$ cat src/rtl/cskip_seq_ctrl_if.sv
// Requester handshake plus shared 4-bit carry-skip slice bus for cskip_seq_ctrl.
// slave = the sequencer; master = requester/slice side.
interface cskip_seq_ctrl_if #(
  parameter int WIDTH = 16
);
  localparam int CW = $clog2(WIDTH/4 + 1);

  logic             in_valid;
  logic             in_ready;
  logic [WIDTH-1:0] a;
  logic [WIDTH-1:0] b;
  logic             cin;
  logic [3:0]       sl_a;
  logic [3:0]       sl_b;
  logic             sl_cin;
  logic [3:0]       sl_s;
  logic             sl_cout;
  logic             sl_bp;
  logic             out_valid;
  logic             out_ready;
  logic [WIDTH-1:0] sum;
  logic             cout;
  logic [CW-1:0]    skip_cnt;

  modport slave (
    input  in_valid, a, b, cin, sl_s, sl_cout, sl_bp, out_ready,
    output in_ready, sl_a, sl_b, sl_cin, out_valid, sum, cout, skip_cnt
  );

  modport master (
    output in_valid, a, b, cin, sl_s, sl_cout, sl_bp, out_ready,
    input  in_ready, sl_a, sl_b, sl_cin, out_valid, sum, cout, skip_cnt
  );
endinterface

$ cat src/rtl/cskip_seq_ctrl.sv
// Nibble-serial adder: time-shares one external 4-bit carry-skip slice, LSB nibble
// first, and counts nibbles that took the skip path.
module cskip_seq_ctrl #(
  parameter int WIDTH = 16
) (
  input  logic             clk,
  input  logic             rst,
  cskip_seq_ctrl_if.slave  bus
);
  localparam int NIB = WIDTH/4;
  localparam int CW  = $clog2(NIB + 1);

  typedef enum logic [1:0] {IDLE, RUN, DONE} state_t;

  state_t           state;
  logic [WIDTH-1:0] op_a, op_b, sum_r;
  logic             carry;
  logic [CW-1:0]    idx, skip_r;
  logic             in_ready_r, out_valid_r;
  logic [3:0]       sl_a_r, sl_b_r;
  logic             sl_cin_r;
  logic             last;

  assign last = (idx == CW'(NIB-1));

  // Operands shift right one nibble per step so the slice drive can be registered
  // one cycle ahead; op_x[3:0] is always the next nibble to present.
  always_ff @(posedge clk) begin
    if (rst) begin
      state       <= IDLE;
      in_ready_r  <= 1'b1;
      out_valid_r <= 1'b0;
      op_a        <= '0;
      op_b        <= '0;
      sum_r       <= '0;
      carry       <= 1'b0;
      idx         <= '0;
      skip_r      <= '0;
      sl_a_r      <= '0;
      sl_b_r      <= '0;
      sl_cin_r    <= 1'b0;
    end else begin
      case (state)
        IDLE: if (bus.in_valid) begin
          op_a       <= bus.a >> 4;
          op_b       <= bus.b >> 4;
          carry      <= bus.cin;
          sl_a_r     <= bus.a[3:0];
          sl_b_r     <= bus.b[3:0];
          sl_cin_r   <= bus.cin;
          sum_r      <= '0;
          skip_r     <= '0;
          idx        <= '0;
          in_ready_r <= 1'b0;
          state      <= RUN;
        end
        RUN: begin
          sum_r[4*idx +: 4] <= bus.sl_s;
          carry             <= bus.sl_cout;
          skip_r            <= skip_r + CW'(bus.sl_bp);
          idx               <= idx + 1'b1;
          op_a              <= op_a >> 4;
          op_b              <= op_b >> 4;
          if (last) begin
            state       <= DONE;
            out_valid_r <= 1'b1;
            sl_a_r      <= '0;
            sl_b_r      <= '0;
            sl_cin_r    <= 1'b0;
          end else begin
            sl_a_r   <= op_a[3:0];
            sl_b_r   <= op_b[3:0];
            sl_cin_r <= bus.sl_cout;
          end
        end
        DONE: if (bus.out_ready) begin
          state       <= IDLE;
          out_valid_r <= 1'b0;
          in_ready_r  <= 1'b1;
        end
        default: state <= IDLE;
      endcase
    end
  end

  assign bus.in_ready  = in_ready_r;
  assign bus.out_valid = out_valid_r;
  assign bus.sl_a      = sl_a_r;
  assign bus.sl_b      = sl_b_r;
  assign bus.sl_cin    = sl_cin_r;
  assign bus.sum       = sum_r;
  assign bus.cout      = carry;
  assign bus.skip_cnt  = skip_r;
endmodule

$ cat src/flat_wrapper.sv
// flat-port wrapper written by rule: the top's interface ports become plain ports
module cskip_seq_ctrl_flat 
#(
  parameter int WIDTH = 16
)
  (clk, rst, bus_in_valid, bus_a, bus_b, bus_cin, bus_sl_s, bus_sl_cout, bus_sl_bp, bus_out_ready, bus_in_ready, bus_sl_a, bus_sl_b, bus_sl_cin, bus_out_valid, bus_sum, bus_cout, bus_skip_cnt);
  cskip_seq_ctrl_if #(.WIDTH(WIDTH)) bus_i ();
  input  logic clk;
  input  logic rst;
  input wire logic [$bits(bus_i.in_valid)-1:0] bus_in_valid;
  input wire logic [$bits(bus_i.a)-1:0] bus_a;
  input wire logic [$bits(bus_i.b)-1:0] bus_b;
  input wire logic [$bits(bus_i.cin)-1:0] bus_cin;
  input wire logic [$bits(bus_i.sl_s)-1:0] bus_sl_s;
  input wire logic [$bits(bus_i.sl_cout)-1:0] bus_sl_cout;
  input wire logic [$bits(bus_i.sl_bp)-1:0] bus_sl_bp;
  input wire logic [$bits(bus_i.out_ready)-1:0] bus_out_ready;
  output wire logic [$bits(bus_i.in_ready)-1:0] bus_in_ready;
  output wire logic [$bits(bus_i.sl_a)-1:0] bus_sl_a;
  output wire logic [$bits(bus_i.sl_b)-1:0] bus_sl_b;
  output wire logic [$bits(bus_i.sl_cin)-1:0] bus_sl_cin;
  output wire logic [$bits(bus_i.out_valid)-1:0] bus_out_valid;
  output wire logic [$bits(bus_i.sum)-1:0] bus_sum;
  output wire logic [$bits(bus_i.cout)-1:0] bus_cout;
  output wire logic [$bits(bus_i.skip_cnt)-1:0] bus_skip_cnt;
  assign bus_i.in_valid = bus_in_valid;
  assign bus_i.a = bus_a;
  assign bus_i.b = bus_b;
  assign bus_i.cin = bus_cin;
  assign bus_i.sl_s = bus_sl_s;
  assign bus_i.sl_cout = bus_sl_cout;
  assign bus_i.sl_bp = bus_sl_bp;
  assign bus_i.out_ready = bus_out_ready;
  assign bus_in_ready = bus_i.in_ready;
  assign bus_sl_a = bus_i.sl_a;
  assign bus_sl_b = bus_i.sl_b;
  assign bus_sl_cin = bus_i.sl_cin;
  assign bus_out_valid = bus_i.out_valid;
  assign bus_sum = bus_i.sum;
  assign bus_cout = bus_i.cout;
  assign bus_skip_cnt = bus_i.skip_cnt;
  cskip_seq_ctrl #(.WIDTH(WIDTH)) u_core (.clk(clk), .rst(rst), .bus(bus_i));
endmodule
$ cat config.mk
export PLATFORM = ihp-sg13g2
export DESIGN_NAME = cskip_seq_ctrl_flat
export DESIGN_NICKNAME = d
export VERILOG_FILES = /design/src/rtl/cskip_seq_ctrl_if.sv /design/src/rtl/cskip_seq_ctrl.sv /design/src/flat_wrapper.sv
export SDC_FILE = /design/constraint.sdc
export NUM_CORES = 1
export LEC_CHECK = 0
export ABC_AREA = 1
export BUFFER_PORTS_ARGS = -buffer_cell sg13g2_buf_2
export CAP_MARGIN = 0
export CORE_UTILIZATION = 47
export DETAILED_ROUTE_END_ITERATION = 10
export PLACE_DENSITY = 0.76
export RECOVER_POWER = 50
export SKIP_CTS_REPAIR_TIMING = 1
export SLEW_MARGIN = 20
export SYNTH_ARGS = -nofsm -noshare
export SYNTH_HDL_FRONTEND = slang
export SYNTH_SLANG_ARGS = --single-unit
$ cat constraint.sdc
create_clock -name clk -period 0.8 [get_ports clk]
set_input_delay 0 -clock clk [delete_from_list [all_inputs] [get_ports clk]]
set_output_delay 0 -clock clk [all_outputs]
set_load 0.01 [all_outputs]
# [Word-level counts from Yosys, hierarchy flattened]
# Index checks and enable logic that the tools add are counted.
[totals] register_bits=68 elab_cells=61 out_inout_bits=31
[op_classes] n_reduce_logical=8 n_addsub=3 eq_ne=6 mux=30 shift=2
[op_table] operator="one-hot mux 16 bit (2 select lines)" count=3
[op_table] operator="two-way mux 16 bit" count=3
[op_table] operator="negator 5 -> 34 bit" count=1
[op_table] operator="variable shift 4 x 34 -> 16 bit, first input constant" count=1
[op_table] operator="indexed part select 4 x 34 -> 16 bit" count=1
[op_table] operator="bitwise mux 16 bit" count=1
[op_table] operator="two-way mux 4 bit" count=4
[op_table] operator="one-hot mux 4 bit (2 select lines)" count=2
[op_table] operator="one-hot mux 3 bit (2 select lines)" count=2
[op_table] operator="AND reduction 3 bit" count=3
[op_table] operator="one-hot mux 1 bit (2 select lines)" count=4
[op_table] operator="two-way mux 1 bit" count=6
[op_table] operator="two-way mux 2 bit" count=3
[op_table] operator="one-hot mux 2 bit (3 select lines)" count=1
[op_table] operator="nonzero test 2 bit" count=3
[op_table] operator="!= test 2 bit, second input constant" count=2
[op_table] operator="adder 3 x 1 -> 3 bit" count=1
[op_table] operator="adder 3 x 1 -> 3 bit, second input constant" count=1
[op_table] operator="== test 3 x 2 -> 1 bit, second input constant" count=1
[op_table] operator="two-way mux 3 bit" count=1
[op_table] operator="== test 2 x 1 -> 1 bit, second input constant" count=1
[op_table] operator="== test 2 bit, second input constant" count=1
[op_table] operator="logical NOT 2 bit" count=1
[op_table] operator="!= test 2 x 1 -> 1 bit, second input constant" count=1
[op_table] operator="AND reduction 2 bit" count=1

# [Longest topological paths before layout]
# Gate-level depths: netlist of the first run.
[logic_depth] ltp_word=4 mapped_depth=7 mapped_depth_nobuf=6

# [Worst setup path before layout of the first run]
# No wires, ideal clock.
[synth_timing] path_kind="register to register" startpoint="register u_core.state[0]" endpoint="register u_core.op_b[1]" synth_period_minus_slack_ps=854 path_stages_with_launch=7 setup_ps=128 setup_slack_ps=-54 t_required_ps=672 n_path_buf=2 arrival_time_ps=726 path_cell_list="dfrbpq_1 o21ai_1 inv_1 buf_2 buf_2 o21ai_1 a21oi_1"
[synth_via] elab_chain_cells=3 word_cells_on_any_way=6 classes_between="eq/ne (2); mux (1); reduce/logical (3)"
[synth_rtl] item="start, declared" line_no="cskip_seq_ctrl.sv:15" source="state_t state;"
[synth_rtl] item="start signal, assigned" line_no="cskip_seq_ctrl.sv:30" source="state <= IDLE;"
[synth_rtl] item="start signal, assigned" line_no="cskip_seq_ctrl.sv:55" source="state <= RUN;"
[synth_rtl] item="start signal, assigned" line_no="cskip_seq_ctrl.sv:65" source="state <= DONE;"
[synth_rtl] item="== test 2 x 1 -> 1 bit / logical NOT 2 bit (equally long branches)" line_no="cskip_seq_ctrl.sv:43" source="case (state)"
[synth_rtl] item="nonzero test 2 bit (no source line) / != test 2 bit (equally long branches)"
[synth_rtl] item="AND reduction 2 bit (no source line)"
[synth_rtl] item="end signal, assigned" line_no="cskip_seq_ctrl.sv:46" source="op_b <= bus.b >> 4;"
[synth_rtl] item="end signal, assigned" line_no="cskip_seq_ctrl.sv:63" source="op_b <= op_b >> 4;"
[synth_rtl] item="end, declared" line_no="cskip_seq_ctrl.sv:16" source="logic [WIDTH-1:0] op_a, op_b, sum_r;"
# Parallel ways exist; a longest one is shown, timed or not.
# A chain may end at the register's enable or synchronous reset.

# [Worst setup path after layout of the first run]
[layout_timing] startpoint="register u_core.state[0]" endpoint="register u_core.op_a[2]"
[layout_via] elab_chain_cells=3 word_cells_on_any_way=6 classes_between="eq/ne (2); mux (1); reduce/logical (3)"
[layout_rtl] item="== test 2 x 1 -> 1 bit / logical NOT 2 bit (equally long branches)" line_no="cskip_seq_ctrl.sv:43"
[layout_rtl] item="nonzero test 2 bit (no source line) / != test 2 bit (equally long branches)"
[layout_rtl] item="AND reduction 2 bit (no source line)"
[layout_rtl] item="end signal, assigned" line_no="cskip_seq_ctrl.sv:45" source="op_a <= bus.a >> 4;"
[layout_rtl] item="end signal, assigned" line_no="cskip_seq_ctrl.sv:62" source="op_a <= op_a >> 4;"
[layout_rtl] item="end, declared" line_no="cskip_seq_ctrl.sv:16"
# Parallel ways exist; a longest one is shown, timed or not.

==> results.json, run 1 <==
{
  "clockPowerShare_pct": 33.2,
  "start_util_pct": 48.01,
  "vias_per_cell": 5.277,
  "regArea_mm2": 0.002943,
  "dr.pass1.iters": 4,
  "cts_tree": "built",
  "finalCriticalPeriod_ns": 0.9441,
  "coreArea_mm2": 0.01053,
  "finalHoldViolCount": 0,
  "critPathSlowestCell": "dfrbpq_2",
  "multi_input_area_mm2": 0.001956,
  "cts_max_level": 4,
  "yosysMostFrequentCell": "a21oi_1",
  "synth_area_leaders": "dfrbpq_1 (58%), a21oi_1 (14%), nand2_1 (6.3%), o21ai_1 (5.2%), nor2b_1 (4.1%)",
  "hold_end": "u_core.op_a[0]$_SDFFE_PP0P_",
  "r2r_cells": 6,
  "synthDistinctLibCells": 18,
  "crit_buf_inv": 3,
  "min_from": "bus_in_valid",
  "track_usage_pct": 7.579,
  "antenna_found_initial": 0,
  "netlist.area_leader.share_pct": 58.13,
  "fin_nets": 582,
  "cts_made_buffers": 17,
  "grt_pass1_wl_um": 16420,
  "vias": 2913,
  "arrival_ns": 1.15,
  "finalSetupViolations": 57,
  "synthXorXnorAreaFrac_pct": 0.2871,
  "critPathKind": "reg -> reg",
  "leakage_nw": 233.2,
  "rsz0062_at_grt": "true",
  "startpoint_type": "register",
  "wl_um": 12000,
  "fp.dieW_um": 138.7,
  "p_sw_w": 0.001384,
  "yosysSeqAreaShare_pct": 58.13,
  "synth.cell_area_mm2": 0.005057,
  "die_area_mm2": 0.01924,
  "cp-end-kind": "register",
  "hpwl_um": 8042,
  "hp-class": "in -> reg",
  "rrSetupSlack_ns": -0.14,
  "maxCapViolations": 0,
  "synthMuxAreaShare_pct": 0,
  "drc": 0,
  "final-instance-count-excl-fill": 552,
  "root_buffer": "buf_4",
  "combPwrFrac_pct": 11.2,
  "totalPowerFinal_w": 0.007779,
  "areaGrowthSynthToFinish_pct": 56.69,
  "slew_violations": 0,
  "synth_common_cells": "a21oi_1 (77), dfrbpq_1 (60), nand2_1 (44)",
  "relSlewSlack_pct": 92.25,
  "synth-seq-cells": 60,
  "critPathMaxFanout": 7,
  "clk_pin_slew_ns": 0.03,
  "wl_per_cell_um": 21.75,
  "numPortBuffers": 73,
  "final_antenna_net_count": 0,
  "violations": "fanout limit, setup timing",
  "outcome": "finished, violations left",
  "grt_max_degree": 17,
  "internal_power_w": 0.006394,
  "period_share_pct": 118.0,
  "crit_chain": "o21ai_1 -> inv_2 -> buf_8 -> buf_2 -> o21ai_1 -> a21oi_1",
  "rr_startpoint": "u_core.state[0]$_SDFFE_PP0P_",
  "nWellTaps": 0,
  "syn_inst": 309,
  "numPlacedInstances": 473,
  "critPathMaxStageDelay_ns": 0.20,
  "synthSimpleGateAreaFrac_pct": 15.54,
  "n_fill_cell": 432,
  "critical_path.top_delay_family": "compound AO/OA/AOI/OAI gates",
  "drv_fanout": 1,
  "yosys_most_used_dff": "dfrbpq_1",
  "cts.sinks": 60,
  "required_ns": 1.01,
  "p_per_area_mw_per_mm2": 981.8,
  "synth_compound_area_share_pct": 21.16,
  "synth_top_cell_by_area": "dfrbpq_1",
  "max-vdd-ir-drop_uv": 8064,
  "tightest_slew_ns": 0.1943,
  "place_congestion": 0.5086,
  "setup_slack_ns": -0.1441,
  "seqPwrFrac_pct": 55.5,
  "die_h_um": 138.7,
  "diodes": 0,
  "fin_setup_tns_ns": -4.479,
  "synth_comb_area_leader": "compound AO/OA/AOI/OAI gates",
  "grt_pass1_vias": 2687,
  "avgSynthCellArea_um2": 16.36,
  "drtIter0Drc": 152,
  "drive_gt1_share_pct": 24.46,
  "fmax_ghz": 1.059,
  "io_pins": 74,
  "gr-total-overflow": 0,
  "fin_skew_ns": 0.005820,
  "critPathMostFrequentCell": "o21ai_1",
  "r2r-end": "u_core.op_a[2]$_SDFFE_PP0P_",
  "placementRows": 27,
  "swShare_pct": 17.79,
  "clock_path_buffers": 2,
  "clk_latency_ns": 0.34,
  "hold-path-cell-count": 5,
  "yosys_warnings": 1
}
[power by group through the flow]
| stage | registers, W | logic [W] | clock network [W] |
|---|---|---|---|
| 6_report | 0.00432 | 0.000874 | 0.00258 |
| 5_1_grt | 0.00433 | 0.000951 | 0.00276 |
| 4_1_cts | 0.00432 | 0.000640 | 0.00262 |
| 3_5_place_dp | 0.00435 | 0.000633 | 0 |
| 3_3_place_gp | 0.00435 | 0.000617 | 0 |
| 2_1_floorplan | 0.00436 | 0.000331 | 0 |
[how the worst max path moves through the flow]
stage | from | endpoint | slack [ns] | cells after the start
2_1_floorplan | u_core.state[0]$_SDFFE_PP0P_ | u_core.bus.sum[10]$_SDFFE_PP0P_ | -0.02 | 6
3_3_place_gp | u_core.state[1]$_SDFFE_PP0P_ | u_core.op_a[1]$_SDFFE_PP0P_ | -0.1 | 7
4_1_cts | u_core.state[1]$_SDFFE_PP0P_ | u_core.op_b[2]$_SDFFE_PP0P_ | -0.16 | 7
3_5_place_dp | u_core.state[1]$_SDFFE_PP0P_ | u_core.op_b[2]$_SDFFE_PP0P_ | -0.14 | 7
6_report | u_core.state[0]$_SDFFE_PP0P_ | u_core.op_a[2]$_SDFFE_PP0P_ | -0.14 | 6
5_1_grt | u_core.state[0]$_SDFFE_PP0P_ | u_core.op_a[2]$_SDFFE_PP0P_ | -0.20 | 6
[layout make-up]
| cell class | count | share of cell area (%) |
|---|---|---|
| inverter | 15 | 1.237 |
| sequential | 60 | 37.14 |
| clock inverter | 4 | 0.2748 |
| tie | 60 | 5.496 |
| multi-input combinational | 214 | 24.69 |
| clock buffer | 28 | 5.954 |
| timing repair buffer | 171 | 25.21 |
[sequential cells by signal, indices dropped and copies added (netlist names), 2 cells and up]
register	count
u_core.op_b	12
u_core.idx	3
u_core.op_a	12
u_core.bus.sl_a	4
u_core.bus.sl_b	4
u_core.bus.skip_cnt	3
u_core.state	2
u_core.bus.sum	16
[layout by cell type, fill, tap and decap left out, drive strengths merged, types with 4 or more instances in the layout]
| cell type | synthesis | final |
|---|---|---|
| inv | 15 | 19 |
| nand3 | 12 | 12 |
| nor2b | 23 | 23 |
| tiehi | 1 | 60 |
| o21ai | 29 | 29 |
| nand2 | 44 | 44 |
| dlygate4sd3 | 0 | 41 |
| nor3 | 4 | 4 |
| nor2 | 14 | 14 |
| a22oi | 10 | 10 |
| buf | 19 | 158 |
| a21oi | 77 | 77 |
| dfrbpq | 60 | 60 |
[layer usage]
layer   vias up  GRT usage [%]  wire length, um
Metal5        -              0                0
Metal4        0         0.1215              380
Metal3       64          11.72             4874
Metal2     1335          19.47             6748
Metal1     1514              -                -
[per-stage QoR]
stage	hold slack [ns]	area (um2)	utilization, %	setup WS, ns
3_5_place_dp	0.1936	6510	61.81	-0.1416
3_3_place_gp	0.1875	6510	61.81	-0.09747
2_1_floorplan	0.1145	5505	-	-0.02317
4_1_cts	-0.1595	7004	66.49	-0.1559
5_1_grt	0.06997	7923	75.23	-0.1999
6_report	0.07477	7923	75.23	-0.1441
[cell families after synthesis]
group | count (synthesis)
compound gates | 116
other cells | 1
xor+xnor | 1
flops | 60
buf+inv | 34
simple gates | 97
[worst register-to-register path: cells and delay by family (launching register included)]
kind,cells,stage delay [ns]
flip-flops,1,0.20
buffers and inverters,3,0.28
AO/OA/AOI/OAI,3,0.34
Note: power is estimated with default switching activity, not from simulation.
==> run 2: changes to the inputs <==
--- a/config.mk
+++ b/config.mk
@@ -5,12 +5,11 @@
 export SDC_FILE = /design/constraint.sdc
 export NUM_CORES = 1
 export LEC_CHECK = 0
-export ABC_AREA = 1
 export BUFFER_PORTS_ARGS = -buffer_cell sg13g2_buf_2
 export CAP_MARGIN = 0
 export CORE_UTILIZATION = 47
 export DETAILED_ROUTE_END_ITERATION = 10
-export PLACE_DENSITY = 0.76
+export PLACE_DENSITY = 0.75
 export RECOVER_POWER = 50
 export SKIP_CTS_REPAIR_TIMING = 1
 export SLEW_MARGIN = 20
==> run 2 against run 1 <==
Net effect:
- the flow still finishes with violations (fanout limit, setup timing)
- critical path type unchanged
- fmax up 0.75%
- first-iteration DRC count is 61% higher
- clock skew down 0.0021 ns
- largest cell class unchanged
- largest power group unchanged
- synthesized cell count down 0.65%
- die area grew 3.4%
- combinational power up 5.8%
- cell count up 0.18%
==> results.json, run 2 <==
{
  "critPathMostFrequentCell": "a21oi_1",
  "crit_chain": "nor2_2 -> or2_2 -> buf_4 -> a21oi_1 -> a21oi_1",
  "use_metal4_pct": 0,
  "dr.pass1.iters": 4,
  "setup_slack_ns": -0.1372,
  "drive_gt1_share_pct": 26.94,
  "wl_um": 12220,
  "yosys_most_used_dff": "dfrbpq_1",
  "outcome": "finished, violations left",
  "nWellTaps": 0,
  "yosys_warnings": 1,
  "fin_skew_ns": 0.003766,
  "yosysMostFrequentCell": "dfrbpq_1",
  "antenna_found_initial": 0,
  "period_share_pct": 117.1,
  "fmax_ghz": 1.067,
  "grt_use_metal2_pct": 20.58,
  "clk_pin_slew_ns": 0.04,
  "vias": 2945,
  "critPathKind": "reg -> reg",
  "violations": "fanout limit, setup timing",
  "cp-end-kind": "register",
  "arrival_ns": 1.12,
  "post-place-ws_ns": -0.1242,
  "numPlacedInstances": 472,
  "synth_common_cells": "dfrbpq_1 (60), a21oi_1 (56), nand2_1 (40)",
  "avgSynthCellArea_um2": 17.22,
  "cts_tree": "built",
  "synth.cell_area_mm2": 0.005285,
  "critPathMaxStageDelay_ns": 0.22,
  "max-vdd-ir-drop_uv": 13260,
  "place_congestion": 0.4910,
  "diodes": 0,
  "fin_setup_tns_ns": -3.754,
  "final_antenna_net_count": 0,
  "final_common_cell": "buf_2",
  "drc": 0,
  "relSlewSlack_pct": 92.07,
  "synthMuxAreaShare_pct": 0.6867,
  "critical_path.top_delay_family": "simple AND/OR/NAND/NOR gates",
  "numPortBuffers": 73,
  "leakage_nw": 237.5,
  "gr-total-overflow": 0,
  "final-instance-count-excl-fill": 553,
  "synthXorXnorAreaFrac_pct": 0.2747,
  "drv_fanout": 1,
  "metal3_usage_pct": 11.55,
  "hpwl_um": 8527,
  "cts_made_buffers": 17,
  "fp.dieW_um": 141.0,
  "tightest_slew_ns": 0.1989,
  "synthDistinctLibCells": 30,
  "largest_register_ffs": 16,
  "track_usage_pct": 7.765,
  "grt_pass1_wl_um": 17090,
  "coreArea_mm2": 0.01078,
  "placementRows": 27,
  "root_buffer": "buf_4",
  "netlist.area_leader.share_pct": 55.62,
  "drtIter0Drc": 245,
  "hp-class": "in -> reg",
  "yosysSeqAreaShare_pct": 55.62,
  "required_ns": 0.99,
  "top_usage_layer": "Metal2",
  "finalCriticalPeriod_ns": 0.9372,
  "die_area_mm2": 0.01989,
  "clock_path_buffers": 2,
  "synth_comb_area_leader": "compound AO/OA/AOI/OAI gates",
  "maxCapViolations": 0,
  "synthSimpleGateAreaFrac_pct": 15.59,
  "vias_per_cell": 5.325,
  "wl_per_cell_um": 22.10,
  "fin_nets": 584,
  "die_h_um": 141.0,
  "syn_inst": 307,
  "clk_latency_ns": 0.34,
  "crit_buf_inv": 1,
  "cts.sinks": 60,
  "slew_violations": 0,
  "start_util_pct": 49.04,
  "rsz0062_at_grt": "true",
  "cts_max_level": 4,
  "synth-seq-cells": 60,
  "grt_pass1_vias": 2770,
  "synth_top_cell_by_area": "dfrbpq_1",
  "finalSetupViolations": 59,
  "startpoint_type": "register",
  "finalHoldViolCount": 0,
  "synth_compound_area_share_pct": 20.38,
  "grt_max_degree": 17,
  "io_pins": 74,
  "critPathMaxFanout": 8,
  "critPathSlowestCell": "dfrbpq_2",
  "areaGrowthSynthToFinish_pct": 53.55,
  "synth_area_leaders": "dfrbpq_1 (56%), a21oi_1 (9.6%), o21ai_1 (6.5%), nand2_1 (5.5%), buf_8 (4.0%)",
  "p_per_area_mw_per_mm2": 964.3,
  "holdWs_ns": 0.006495,
  "layout_common_cells": "buf_2 (71), tiehi (60), dfrbpq_1 (57), buf_1 (53), a21oi_1 (42)"
}
==> run 2: changes by cell type after synthesis, moves of 3 or more <==
| cell | change |
|---|---|
| nand2b_1 | +5 |
| nand2_1 | -4 |
| o21ai_1 | +9 |
| inv_2 | -3 |
| and2_1 | +3 |
| buf_8 | +9 |
| buf_1 | -8 |
| a22oi_1 | +8 |
| nor2b_1 | -21 |
| nor2_1 | +5 |
| nor2_2 | +3 |
| a21oi_1 | -21 |
==> run 2: power by group <==
group,switching (W),internal [W]
sequential,0.0000683,0.00426
combinational,0.000432,0.000492
clock,0.000908,0.00166
total,0.00141,0.00642
==> run 2: layer usage <==
metal   wire (um)  vias up
Metal5          0        -
Metal4        654        0
Metal3       4690       98
Metal2       6876     1306
Metal1          -     1541
==> run 2: kinds of logic after synthesis <==
group / count (synthesis)
mux: 2
simple gates: 97
xor+xnor: 1
flops: 60
compound gates: 114
other cells: 1
buf+inv: 32
==> run 2: metrics by stage <==
step | utilization, % | cell area, um2 | total power, W
after global routing | 75.30 | 8116 | 0.008106
after CTS | 66.13 | 7127 | 0.007591
after floorplan | - | 5730 | 0.004753
after global placement | 61.62 | 6641 | 0.005013
final | 75.30 | 8116 | 0.007826
after detailed placement | 61.62 | 6641 | 0.005034
==> run 2: cell type report <==
| cell class | instances | area [um2] |
|---|---|---|
| clock buffer | 27 | 464.5 |
| clock inverter | 4 | 21.77 |
| fill | 457 | 2662 |
| inverter | 11 | 61.69 |
| multi-input combinational | 214 | 2076 |
| sequential | 60 | 2945 |
| tie | 60 | 435.5 |
| timing repair buffer | 177 | 2112 |
==> run 2: path summary, 6_finish.rpt <==
path | start | to | slack (ns) | depth (start not counted)
hold reg to reg | u_core.bus.cout$_SDFFE_PP0P_ | u_core.bus.cout$_SDFFE_PP0P_ | 0.29 | 2
setup / recovery | u_core.state[0]$_SDFFE_PP0P_ | u_core.op_a[5]$_SDFFE_PP0P_ | -0.14 | 5
hold / removal | bus_in_valid | u_core.bus.skip_cnt[0]$_SDFFE_PP0P_ | 0.006 | 4
setup reg to reg | u_core.state[0]$_SDFFE_PP0P_ | u_core.op_a[5]$_SDFFE_PP0P_ | -0.14 | 5
==> run 2: worst register-to-register path: stages, from the launching register on <==
cell      delay (ns)
dfrbpq_2        0.22
nor2_2          0.09
or2_2           0.16
buf_4           0.14
a21oi_1         0.04
a21oi_1         0.14
